`config.mk`:
```
export PLATFORM = ihp-sg13g2
export DESIGN_NAME = bus_trace_fifo
export DESIGN_NICKNAME = d
export VERILOG_FILES = /design/src/rtl/bus_trace_fifo.sv
export SDC_FILE = /design/constraint.sdc
export NUM_CORES = 1
export LEC_CHECK = 0
export ABC_AREA = 1
export BUFFER_PORTS_ARGS = -buffer_cell sg13g2_buf_2
export CAP_MARGIN = 20
export CORE_MARGIN = 20
export CORE_UTILIZATION = 49
export CTS_CLUSTER_SIZE = 5
export DETAILED_ROUTE_END_ITERATION = 12
export PLACE_DENSITY = 0.68
export SLEW_MARGIN = 20
export SYNTH_ARGS = -nofsm -noshare
export SYNTH_HDL_FRONTEND = slang
export SYNTH_SLANG_ARGS = --single-unit
```
`constraint.sdc`:
```
create_clock -name clk -period 2.31 [get_ports clk]
set_clock_uncertainty 0.1 [all_clocks]
set_input_delay 0.1155 -clock clk [delete_from_list [all_inputs] [get_ports clk]]
set_output_delay 0.1155 -clock clk [all_outputs]
set_load 0.05 [all_outputs]
```
`src/rtl/bus_trace_fifo.sv`:
```
//============================================================================
// Module   : bus_trace_fifo
// Purpose  : Capture buffer for the processor data bus. Samples bus_in while
//            capture is armed into a circular FIFO drained over valid/ready.
//            Keeps a sticky overflow flag and a saturating drop counter.
// Option   : TRACE_DEDUP_EN - when defined, only samples that differ from
//            the last pushed value are eligible for capture.
// Revision : 1.0 - initial release
//============================================================================
`default_nettype none

module bus_trace_fifo #(
  parameter int word_size = 8,
  parameter int ptr_size  = 4
) (
  input  logic                  clk,
  input  logic                  rst,
  input  logic [word_size-1:0]  bus_in,
  input  logic                  capture_en,
  input  logic                  stop_on_full,
  input  logic                  clear,
  output logic [word_size-1:0]  dout,
  output logic                  valid,
  input  logic                  ready,
  output logic [ptr_size:0]     count,
  output logic                  overflow,
  output logic [7:0]            drop_count,
  output logic                  halted
);

  localparam int                DEPTH     = 2 ** ptr_size;
  localparam logic [ptr_size:0] C_FULL    = (ptr_size + 1)'(DEPTH);
  localparam logic [7:0]        C_DROPMAX = 8'hFF;

  typedef enum logic [1:0] {
    S_IDLE = 2'd0,
    S_RUN  = 2'd1,
    S_HALT = 2'd2
  } state_t;

  state_t                 state_q;
  logic                   halted_q;
  logic [ptr_size-1:0]    wp_q;
  logic [ptr_size-1:0]    rp_q;
  logic [ptr_size:0]      count_q;
  logic                   overflow_q;
  logic [7:0]             drop_q;
  logic [word_size-1:0]   mem_q [DEPTH];

  logic w_full;
  logic w_empty;
  logic w_eligible;
  logic w_pop;
  logic w_push;
  logic w_blocked;

  assign w_full  = (count_q == C_FULL);
  assign w_empty = (count_q == '0);
  assign w_pop   = !w_empty && ready;

`ifdef TRACE_DEDUP_EN
  logic [word_size-1:0] last_q;
  logic                 last_vld_q;

  // A repeated bus value is not worth storing; the first one after a flush is.
  assign w_eligible = !last_vld_q || (bus_in != last_q);

  // Remember the most recently stored sample; dropped samples do not count.
  always_ff @(posedge clk or posedge rst) begin
    if (rst) begin
      last_q     <= '0;
      last_vld_q <= 1'b0;
    end else if (clear) begin
      last_q     <= '0;
      last_vld_q <= 1'b0;
    end else if (w_push) begin
      last_q     <= bus_in;
      last_vld_q <= 1'b1;
    end
  end
`else
  assign w_eligible = 1'b1;
`endif

  // A concurrent pop frees a slot, so a full FIFO still accepts the sample.
  assign w_push    = (state_q == S_RUN) && w_eligible && (!w_full || w_pop);
  // Sample arrives at a full FIFO with nothing leaving: drop it or halt.
  assign w_blocked = (state_q == S_RUN) && w_eligible && w_full && !w_pop;

  // Sample storage; not reset, contents are only meaningful while counted.
  always_ff @(posedge clk) begin
    if (w_push && !clear) begin
      mem_q[wp_q] <= bus_in;
    end
  end

  // Capture FSM with registered halted flag.
  always_ff @(posedge clk or posedge rst) begin
    if (rst) begin
      state_q  <= S_IDLE;
      halted_q <= 1'b0;
    end else if (clear) begin
      state_q  <= S_IDLE;
      halted_q <= 1'b0;
    end else begin
      case (state_q)
        S_IDLE: begin
          if (capture_en) begin
            state_q <= S_RUN;
          end
        end
        S_RUN: begin
          if (w_blocked && stop_on_full) begin
            state_q  <= S_HALT;
            halted_q <= 1'b1;
          end else if (!capture_en) begin
            state_q <= S_IDLE;
          end
        end
        S_HALT: begin
          // Only clear or reset leaves HALT; draining does not resume capture.
          state_q  <= S_HALT;
          halted_q <= 1'b1;
        end
        default: begin
          state_q  <= S_IDLE;
          halted_q <= 1'b0;
        end
      endcase
    end
  end

  // Pointers, occupancy and drop bookkeeping.
  always_ff @(posedge clk or posedge rst) begin
    if (rst) begin
      wp_q       <= '0;
      rp_q       <= '0;
      count_q    <= '0;
      overflow_q <= 1'b0;
      drop_q     <= '0;
    end else if (clear) begin
      wp_q       <= '0;
      rp_q       <= '0;
      count_q    <= '0;
      overflow_q <= 1'b0;
      drop_q     <= '0;
    end else begin
      if (w_push) begin
        wp_q <= wp_q + 1'b1;
      end
      if (w_pop) begin
        rp_q <= rp_q + 1'b1;
      end
      case ({w_push, w_pop})
        2'b10:   count_q <= count_q + 1'b1;
        2'b01:   count_q <= count_q - 1'b1;
        default: count_q <= count_q;
      endcase
      if (w_blocked && !stop_on_full) begin
        overflow_q <= 1'b1;
        if (drop_q != C_DROPMAX) begin
          drop_q <= drop_q + 1'b1;
        end
      end
    end
  end

  // First-word fall-through: head entry is always presented.
  assign dout       = mem_q[rp_q];
  assign valid      = !w_empty;
  assign count      = count_q;
  assign overflow   = overflow_q;
  assign drop_count = drop_q;
  assign halted     = halted_q;

endmodule

`default_nettype wire

```
`ihp-sg13g2_excerpts/config.mk`:
```
# Excerpt of ihp-sg13g2/config.mk
# A value set with ?= is a default, which the design's own settings replace.
export DONT_USE_CELLS += \
sg13g2_lgcp_1 \
sg13g2_sighold \
sg13g2_slgcp_1 \
sg13g2_dfrbp_2
export CORE_MARGIN ?= 17.5
export PLACE_DENSITY ?= 0.65
export MIN_ROUTING_LAYER    ?= Metal2
export MAX_ROUTING_LAYER    ?= Metal5
```
`ihp-sg13g2_excerpts/tech.lef`:
```
# Excerpt of ihp-sg13g2/lef/sg13g2_tech.lef
LAYER Metal1
  TYPE ROUTING ;
  DIRECTION HORIZONTAL ;
  PITCH 0.42 ;
  WIDTH 0.16 ;
END Metal1
LAYER Metal2
  TYPE ROUTING ;
  DIRECTION VERTICAL ;
  PITCH 0.48 ;
  WIDTH 0.20 ;
END Metal2
LAYER Metal3
  TYPE ROUTING ;
  DIRECTION HORIZONTAL ;
  PITCH 0.42 ;
  WIDTH 0.20 ;
END Metal3
LAYER Metal4
  TYPE ROUTING ;
  DIRECTION VERTICAL ;
  PITCH 0.48 ;
  WIDTH 0.20 ;
END Metal4
LAYER Metal5
  TYPE ROUTING ;
  DIRECTION HORIZONTAL ;
  PITCH 0.42 ;
  WIDTH 0.20 ;
END Metal5
# Excerpt of ihp-sg13g2/lef/sg13g2_stdcell.lef
SITE CoreSite
  CLASS CORE ;
  SIZE 0.48 BY 3.78 ;
END CoreSite
```
`ihp-sg13g2_excerpts/setRC.tcl`:
```
# Excerpt of ihp-sg13g2/setRC.tcl
# Resistance in kohm and capacitance in pF, per um of wire. Final timing uses extracted values instead.
set_layer_rc -layer Metal2 -resistance 2.53519E-03 -capacitance 1.69121E-04
set_layer_rc -layer Metal3 -resistance 1.54329E-03 -capacitance 1.82832E-04
set_layer_rc -layer Metal4 -resistance 6.31424E-04 -capacitance 1.66454E-04
set_layer_rc -layer Metal5 -resistance 6.84051E-04 -capacitance 8.57431E-05
set_wire_rc -signal -resistance 2.07259E-03 -capacitance 1.73072E-04
set_wire_rc -clock -resistance 2.48603E-03 -capacitance 1.44812E-04
```
`ihp-sg13g2_excerpts/cells.lib`:
```
/* Parts of the Liberty data used for synthesis and timing (excerpt, values as in the source). It
   holds, for a selection of cell families, the type with the most instances after synthesis. Some
   cells of the worst setup path after synthesis are included. Delay tables are given for some arcs
   of that path, cut to the rows and columns near its slews and loads. The other tables are samples,
   cut to their first index points. Everything else is left out. */
/* ihp-sg13g2/lib/sg13g2_stdcell_typ_1p20V_25C.lib */
library (sg13g2_stdcell_typ_1p20V_25C) {
  delay_model : table_lookup;
  capacitive_load_unit (1,pf);
  leakage_power_unit : "1pW";
  time_unit : "1ns";
  voltage_unit : "1V";
  nom_temperature : 25;
  nom_voltage : 1.2;
  operating_conditions (sg13g2_stdcell_typ_1p20V_25C) {
    process : 1;
    temperature : 25;
    voltage : 1.2;
  }
  lu_table_template (TIMING_DELAY_7x7ds1) {
    variable_1 : input_net_transition;
    variable_2 : total_output_net_capacitance;
  }
  power_lut_template (passive_POWER_7x1ds1) {
    variable_1 : input_transition_time;
  }
  cell (sg13g2_buf_2) {
    area : 9.072;
    pin (X) {
      direction : "output";
      function : "A";
      timing () {
        related_pin : "A";
        timing_sense : positive_unate;
        timing_type : combinational;
        cell_rise (TIMING_DELAY_7x7ds1) {
          index_1 ("0.0966, 0.174");
          index_2 ("0.001, 0.0468");
          values ( \
            "0.0935084, 0.164723", \
            "0.117733, 0.190429" \
          );
        }
      }
    }
    pin (A) {
      direction : "input";
      capacitance : 0.00261926;
      rise_capacitance : 0.002663;
      fall_capacitance : 0.00257552;
    }
  }
  cell (sg13g2_dfrbpq_1) {
    area : 48.9888;
    cell_leakage_power : 510.516;
    pin (Q) {
      direction : "output";
      function : "IQ";
      timing () {
        related_pin : "CLK";
        timing_sense : non_unate;
        timing_type : rising_edge;
        cell_fall (TIMING_DELAY_7x7ds1) {
          index_1 ("0.0186, 0.0966");
          index_2 ("0.039, 0.0648");
          values ( \
            "0.243731, 0.300859", \
            "0.281603, 0.338701" \
          );
        }
      }
    }
    pin (CLK) {
      direction : "input";
      capacitance : 0.00276968;
      rise_capacitance : 0.00296935;
      fall_capacitance : 0.00253673;
      internal_power () {
        rise_power (passive_POWER_7x1ds1) {
          index_1 ("0.0186, 0.0966");
          values ( \
            "0.0110468, 0.0106605" \
          );
        }
      }
    }
    pin (D) {
      direction : "input";
      capacitance : 0.00141962;
      rise_capacitance : 0.00140953;
      fall_capacitance : 0.00142972;
    }
    pin (RESET_B) {
      direction : "input";
      capacitance : 0.00508666;
      rise_capacitance : 0.00509659;
      fall_capacitance : 0.00507838;
    }
    ff (IQ,IQN) {
      clear : "RESET_B'";
      clocked_on : "CLK";
      next_state : "D";
    }
  }
  cell (sg13g2_nand2_1) {
    area : 7.2576;
    cell_leakage_power : 81.2456;
    pin (Y) {
      direction : "output";
      function : "!(A*B)";
      timing () {
        related_pin : "A";
        timing_sense : negative_unate;
        timing_type : combinational;
        cell_rise (TIMING_DELAY_7x7ds1) {
          index_1 ("0.0186, 0.0966");
          index_2 ("0.001, 0.0234");
          values ( \
            "0.022718, 0.0868603", \
            "0.0437056, 0.129513" \
          );
        }
      }
    }
    pin (A) {
      direction : "input";
      capacitance : 0.00288593;
      rise_capacitance : 0.00292764;
      fall_capacitance : 0.00284422;
    }
    pin (B) {
      direction : "input";
      capacitance : 0.00297812;
      rise_capacitance : 0.00309603;
      fall_capacitance : 0.0028602;
    }
  }
  cell (sg13g2_nor2_2) {
    area : 10.8864;
    pin (Y) {
      direction : "output";
      function : "!(A+B)";
      timing () {
        related_pin : "A";
        timing_sense : negative_unate;
        timing_type : combinational;
        cell_rise (TIMING_DELAY_7x7ds1) {
          index_1 ("0.0966, 0.174, 0.3294, 0.6408");
          index_2 ("0.001, 0.0234");
          values ( \
            "0.0627281, 0.136898", \
            "0.0745904, 0.16073", \
            "0.0886413, 0.198483", \
            "0.103554, 0.253653" \
          );
        }
      }
    }
    pin (A) {
      direction : "input";
      capacitance : 0.00580332;
      rise_capacitance : 0.0057576;
      fall_capacitance : 0.00584904;
    }
    pin (B) {
      direction : "input";
      capacitance : 0.00560432;
      rise_capacitance : 0.00575112;
      fall_capacitance : 0.00545751;
    }
  }
  cell (sg13g2_o21ai_1) {
    area : 9.072;
    cell_leakage_power : 126.64;
    pin (Y) {
      direction : "output";
      function : "!((A1+A2)*B1)";
    }
    pin (A1) {
      direction : "input";
      capacitance : 0.00337155;
      rise_capacitance : 0.00346418;
      fall_capacitance : 0.00327892;
    }
    pin (A2) {
      direction : "input";
      capacitance : 0.0033406;
      rise_capacitance : 0.00352754;
      fall_capacitance : 0.00315366;
    }
    pin (B1) {
      direction : "input";
      capacitance : 0.00320963;
      rise_capacitance : 0.00329962;
      fall_capacitance : 0.00311964;
    }
  }
}
```
# After elaboration in Yosys (flattened, before gate mapping)
# Memory sizes are Yosys's and may differ from the RTL's.
# Cells that the tools add are included.
[op_classes]
n_lt_le_gt_ge = 0
multipliers = 0
n_reduce_logical = 23
div_mod_pow = 0
add_sub_neg = 5
n_bitwise = 0
n_shift = 0
n_mux = 21
n_eq_ne = 10
[op_table]
columns = ["op", "count"]
rows = [
  ["two-way mux 8 bit", 3],
  ["two-way mux 4 bit", 4],
  ["case mux 5 bit (2 select lines)", 1],
  ["adder 4 x 1 -> 4 bit (second input constant)", 2],
  ["adder 8 x 1 -> 8 bit (second input constant)", 1],
  ["two-way mux 2 bit", 4],
  ["inequality test 8 bit (second input constant)", 1],
  ["nonzero test 2 bit", 4],
  ["logical AND 1 bit", 7],
  ["two-way mux 1 bit", 6],
  ["case mux 2 bit (3 select lines)", 1],
  ["AND reduction 2 bit", 3],
  ["adder 5 x 1 -> 5 bit (second input constant)", 1],
  ["equality test 5 bit (second input constant)", 1],
  ["logical NOT 1 bit", 5],
  ["logical NOT 5 bit", 1],
  ["two-way mux 5 bit", 1],
  ["subtractor 5 x 1 -> 5 bit (second input constant)", 1],
  ["equality test 2 x 1 -> 1 bit (second input constant)", 2],
  ["equality test 2 bit (second input constant)", 2],
  ["inequality test 4 x 3 -> 1 bit (second input constant)", 1],
  ["inequality test 3 x 2 -> 1 bit (second input constant)", 1],
  ["inequality test 3 bit (second input constant)", 1],
  ["case mux 1 bit (3 select lines)", 1],
  ["other kinds (4)", 4],
]
[word_totals]
inputBits = 14
output_inout_bits = 24
ram_bits = 128
elab_cells = 67
latchBits = 0
rom_bits = 0
regBits = 25
mem_count = 1
[memory_table]
columns = ["name", "depth", "width", "read_ports", "rd_ports_with_merged_regs", "wr", "line_no", "source"]
rows = [
  ["mem_q", 16, 8, 1, 0, 1, "48", "logic [word_size-1:0] mem_q [DEPTH];"],
]

# Logic depth before layout (Yosys ltp)
[depth]
ltp_word = 9
ltp_mapped = 12
mapped_depth_nobuf = 12

# Least setup slack after synthesis
# No wires, ideal clock.
[synth_timing]
path_kind = "register -> register"
startpoint = "reg count_q[0], in the netlist count[0]"
endpoint = "reg count_q[3], in the netlist count[3]"
setup_time_ns = 0.120
arrival_time_ns = 1.487
path_slack_ns = 0.603
path_stages_with_launch = 12
n_path_buf = 1
required_time_ns = 2.090
period_less_slack_ns = 1.707
cell_sequence = "dfrbpq_1 nor2_2 nand3_1 nand3_1 buf_2 nand2_1 a21oi_1 nor2b_1 nor3_1 nor2b_1 nand2_1 nand2_1"
[synth_via]
elab_chain_cells = 8
elab_cells_between_ends = 14
classes_between = "add/sub: 2; eq/ne: 3; mux: 2; reduce/logical: 7"
[synth_rtl]
columns = ["element", "line_no", "source"]
rows = [
  ["from (decl)", "45", "logic [ptr_size:0] count_q;"],
  ["from (signal assigned)", "155", "2'b10: count_q <= count_q + 1'b1;"],
  ["from (signal assigned)", "156", "2'b01: count_q <= count_q - 1'b1;"],
  ["from (signal assigned)", "157", "default: count_q <= count_q;"],
  ["logical NOT 5 bit *", "58", "assign w_empty = (count_q == '0);"],
  ["logical NOT 1 bit *", "--", ""],
  ["named net valid", "23", "output logic valid,"],
  ["logical AND 1 bit *", "59", "assign w_pop = !w_empty && ready;"],
  ["logical OR 1 bit", "86", "assign w_push = (state_q == S_RUN) && w_eligible && (!w_full || w_pop);"],
  ["logical AND 1 bit", "86", ""],
  ["equality test 2 x 1 -> 1 bit / equality test 2 bit (equally long branches)", "154", "case ({w_push, w_pop})"],
  ["case mux 5 bit (2 select lines)", "154", ""],
  ["two-way mux 5 bit", "141", "end else if (clear) begin"],
]
# The timed path passes the listed nets; every way through them passes the cells marked *.
# A chain may end at the register's enable or synchronous reset.

# Worst setup path after layout
[layout_timing]
startpoint = "reg rp_q[1]"
endpoint = "out dout[0]"
[layout_via]
elab_chain_cells = 1
[layout_rtl]
columns = ["element", "line_no", "source"]
rows = [
  ["from (decl)", "44", "logic [ptr_size-1:0] rp_q;"],
  ["from (signal assigned)", "152", "rp_q <= rp_q + 1'b1;"],
  ["memory (16 x 8 bit)", "--", ""],
  ["to (decl)", "22", "output logic [word_size-1:0] dout,"],
]
# Every way passes these cells.

# The excerpt's cells in the synthesized netlist
[synth_cell_usage]
columns = ["lib_cell", "count", "total_area_um2"]
rows = [
  ["o21ai_1", 176, 1596.7],
  ["dfrbpq_1", 153, 7495.3],
  ["nand2_1", 147, 1066.9],
  ["nor2_2", 10, 108.9],
  ["buf_2", 7, 63.5],
  ["other types (23)", 352, 3028.1],
  ["all cells", 845, 13359.3],
]

# Cell delays on the worst setup path before layout
# No wires, ideal clock.
[synth_launch]
path_kind = "register -> register"
launch_clock_arrival_ns = 0.0000
[synth_path_arcs]
columns = ["lib_cell", "arc", "edge_in_out", "input_transition_ns", "fanout", "load_cap_pF", "arc_delay_ns", "t_out_ns"]
rows = [
  ["dfrbpq_1", "CLK->Q", "rise->fall", 0.0000, 5, 0.0645, 0.2912, 0.2912],
  ["nor2_2", "A->Y", "fall->rise", 0.2012, 2, 0.0091, 0.1096, 0.4008],
  ["nand3_1", "B->Y", "rise->fall", 0.0862, 4, 0.0587, 0.4296, 0.8304],
  ["nand3_1", "A->Y", "fall->rise", 0.4902, 1, 0.0027, 0.0983, 0.9287],
  ["buf_2", "A->X", "rise->rise", 0.0981, 8, 0.0251, 0.1314, 1.0602],
  ["nand2_1", "A->Y", "rise->fall", 0.0638, 2, 0.0053, 0.0634, 1.1235],
  ["a21oi_1", "A1->Y", "fall->rise", 0.0500, 3, 0.0091, 0.1057, 1.2292],
  ["nor2b_1", "A->Y", "rise->fall", 0.1175, 2, 0.0060, 0.0646, 1.2938],
  ["nor3_1", "C->Y", "fall->rise", 0.0442, 1, 0.0030, 0.0812, 1.3750],
  ["nor2b_1", "A->Y", "rise->fall", 0.0832, 1, 0.0028, 0.0454, 1.4204],
  ["nand2_1", "A->Y", "fall->rise", 0.0292, 1, 0.0029, 0.0313, 1.4517],
  ["nand2_1", "A->Y", "rise->fall", 0.0308, 1, 0.0014, 0.0356, 1.4873],
]
[synth_path_end]
arrival_time_ns = 1.4873
required_time_ns = 2.0902
path_slack_ns = 0.6029

==> qor.yml <==
clocking:
  worst_setup_hold_path_clk_slew_ps: 30
  number_of_buffers_created_by_cts: 49
  clock_sink_total: 153
  cts-htree-levels: 5
  clk-insertion-delay-late_ps: 370
  cts_resized: 0
  max-clock-path-buffers: 3
  clock_tree.root_cell: "buf_8"
  tritoncts: "done"
timing:
  timing.final.crit_period_ps: 2060
  upper_clock_frequency_limit_mhz: 486
  tns_ps: 0
  slew_headroom_pct: 87.1
  rsz0062_at_grt: "false"
  worst-slew-pin-transition_ps: 324
  setup_viol: 0
  final_hold_violation_count: 0
  min_period_over_period_pct: 89.2
  drv_slew: 0
  drv_fanout: 1
place:
  place.port_buffers: 37
  place_hpwl_um: 19700
  gp_weighted_congestion: 0.473
synthesis:
  ys_warn_count: 1
  xor_and_xnor_fraction_of_the_mapped_netlist_area_pct: 0.109
  synthDistinctLibCells: 28
  synth.avg_cell_area_um2: 15.8
  netlist_area_um2: 13400
  synth.ff_latch_count: 153
  yosys.area_share.simple_pct: 22.7
  dominant_combinational_cell_family_by_area_after_synthesis: "simple AND/OR/NAND/NOR gates"
  synth_cells: 845
  synthMuxAreaShare_pct: 0
  seq_area_frac_synth_pct: 56.1
  compound_cell_area_share_of_the_yosys_netlist_pct: 14.7
global_routing:
  initial_antenna_violation_count: 0
  grt_start_max_net_pins: 17
  globalRouteTotalUtil_pct: 8.17
  wire_length_of_the_first_global_routing_pass_um: 39600
  first_global_vias: 6140
  grt_overflow_total: 0
drt:
  drt-initial-drc-count: 237
  drt_pass1_iterations: 4
  antenna_left: 0
  wl_metal4_um: 667
  detail_route.wirelength_um: 25700
  wl_metal3_um: 10400
  drc: 0
  route.detailed.vias_per_inst: 5.52
  drt-metal2-wl_um: 14600
  vias: 6132
  wl_per_cell_um: 23.2
critical_path:
  worstSetupPathType: "reg -> out"
  worstPathMaxFanout: 8
  timing.critical_path.arrival_ps: 1840
  cpMaxStageDelayCell: "nor4_1"
  end_kind: "primary output"
  worstPathRequired_ps: 2090
  critPathLaunchType: "register"
  reg2regPathDepth: 11
  path_cells: "buf_1 -> nor2_2 -> inv_1 -> buf_1 -> nor2_1 -> nor4_1 -> nor3_1 -> nor2_1 -> buf_2"
  cpPeakStageDelay_ps: 230
min_path:
  hold_class: "reg -> reg"
  hold_path_depth: 2
job:
  drv_cap: 0
power:
  power.switching_mw: 1.64
  totalPowerFinal_mw: 7.79
  powerDensity_nw_per_um2: 473
  seqPwrFrac_pct: 49.3
  cell_internal_pwr_mw: 6.15
  max-vdd-ir-drop_uv: 15800
  power_switching_share_pct: 21.1
  clkPwrFrac_pct: 38.2
  power_leakage_nw: 693
  combinationalPowerShare_pct: 12.5
finish:
  antenna_cells: 0
  nets: 1119
  post_route_cells_drive_above_1_share_pct: 11.7
  areaGrowthSynthToFinish_pct: 23.2
  final_cell_mix: "o21ai_1 (176), dfrbpq_1 (153), nand2_1 (147), tiehi (128), nor2_1 (83)"
  layout.cells.most_common: "o21ai_1"
floorplan:
  rows: 42
  start_util_pct: 51.1
  tapcell.inserted: 0
  coreArea_um2: 26100
  die_height_um: 205
  die_ar_um2: 42100
  io-pin-count: 38
  die_x_um: 205
run_status:
  run_status: "finished, violations left"
  failed_checks: "fanout limit"
[stage by stage]
step	util, %	hold WS, ps	cell area, um2	setup WS (ps)	std cells
finish	63.0	188	16500	251	1110
global route	63.0	191	16500	53.2	1110
CTS	63.0	187	16500	215	1110
detailed placement	56.2	168	14700	625	1040
global placement	56.2	163	14700	608	1040
floorplan	-	94.9	14300	603	972
[power groups by stage]
stage	clock network, mW	registers, mW	logic (mW)
after floorplan	0	3.90	0.659
after global routing	3.13	3.85	1.08
after detailed placement	0	3.87	0.959
after CTS	3.00	3.84	0.981
final	2.97	3.84	0.976
after global placement	0	3.87	0.948
[Yosys cell counts]
cell type / count / area (um2)
a21o_1: 1 / 12.7
a21oi_1: 33 / 299
a221oi_1: 1 / 14.5
a22oi_1: 4 / 43.4
and2_1: 2 / 18.1
and3_1: 3 / 38.1
buf_1: 26 / 189
buf_2: 7 / 63.5
buf_4: 8 / 116
buf_8: 5 / 118
dfrbpq_1: 153 / 7500
inv_1: 58 / 316
inv_2: 2 / 14.5
inv_4: 2 / 21.8
nand2_1: 147 / 1070
nand2_2: 27 / 294
nand2b_1: 21 / 191
nand3_1: 28 / 254
nand3b_1: 2 / 25.4
nor2_1: 83 / 602
nor2_2: 10 / 109
nor2b_1: 5 / 45.4
nor3_1: 20 / 181
nor3_2: 1 / 16.3
nor4_1: 18 / 196
o21ai_1: 176 / 1600
tiehi: 1 / 7.26
xnor2_1: 1 / 14.5
[critical path: cells and delay by family (launching register included)]
kind	cells	cell delay (ps)
and+or+nand+nor	5	590
buffers and inverters	4	670
DFF	1	210
[state kept, by name, summed over array words and instances (netlist names)]
register / cells
count: 5
wp_q: 4
rp_q: 4
overflow: 1
halted: 1
drop_count: 8
mem_q: 128
state_q: 2
[area by class of cell]
cell class / instances / area, um2
Fill cell: 1370 / 9670
Sequential cell: 153 / 7500
Multi-Input combinational cell: 583 / 5020
Clock buffer: 49 / 1500
Timing Repair Buffer: 128 / 1130
Tie cell: 128 / 929
Inverter: 62 / 352
Clock inverter: 7 / 38.1
[metal layers]
metal	GRT usage, %	up-vias	part of all wire [%]
Metal1	-	3308	-
Metal2	21.4	2721	57
Metal3	12.2	103	41
Metal4	0.0735	0	2.6
Metal5	0	-	0
[cells by family (layout without fill, tap and decap cells)]
| family | Yosys count | in the layout |
|---|---|---|
| AO/OA/AOI/OAI | 215 | 215 |
| XOR/XNOR | 1 | 1 |
| buffers and inverters | 108 | 246 |
| flip-flops | 153 | 153 |
| other | 1 | 128 |
| AND/OR/NAND/NOR | 367 | 367 |
[what timing repair did]
action	4_1_cts	5_1_grt
setup buffers	0	0
hold endpoints to repair	47	0
hold buffers	14	0
[worst paths after layout]
check	startpoint	to	slack, ps
min in group asynchronous	rst	count[2]	350
max in group asynchronous	rst	drop_count[2]	1250
max	rp_q[1]	dout[0]	250
min reg2reg	mem_q[3][2]	mem_q[3][2]	190
min	mem_q[3][2]	mem_q[3][2]	190
max reg2reg	count[3]	mem_q[1][4]	660
No activity file was read; power rests on OpenSTA's default activity.
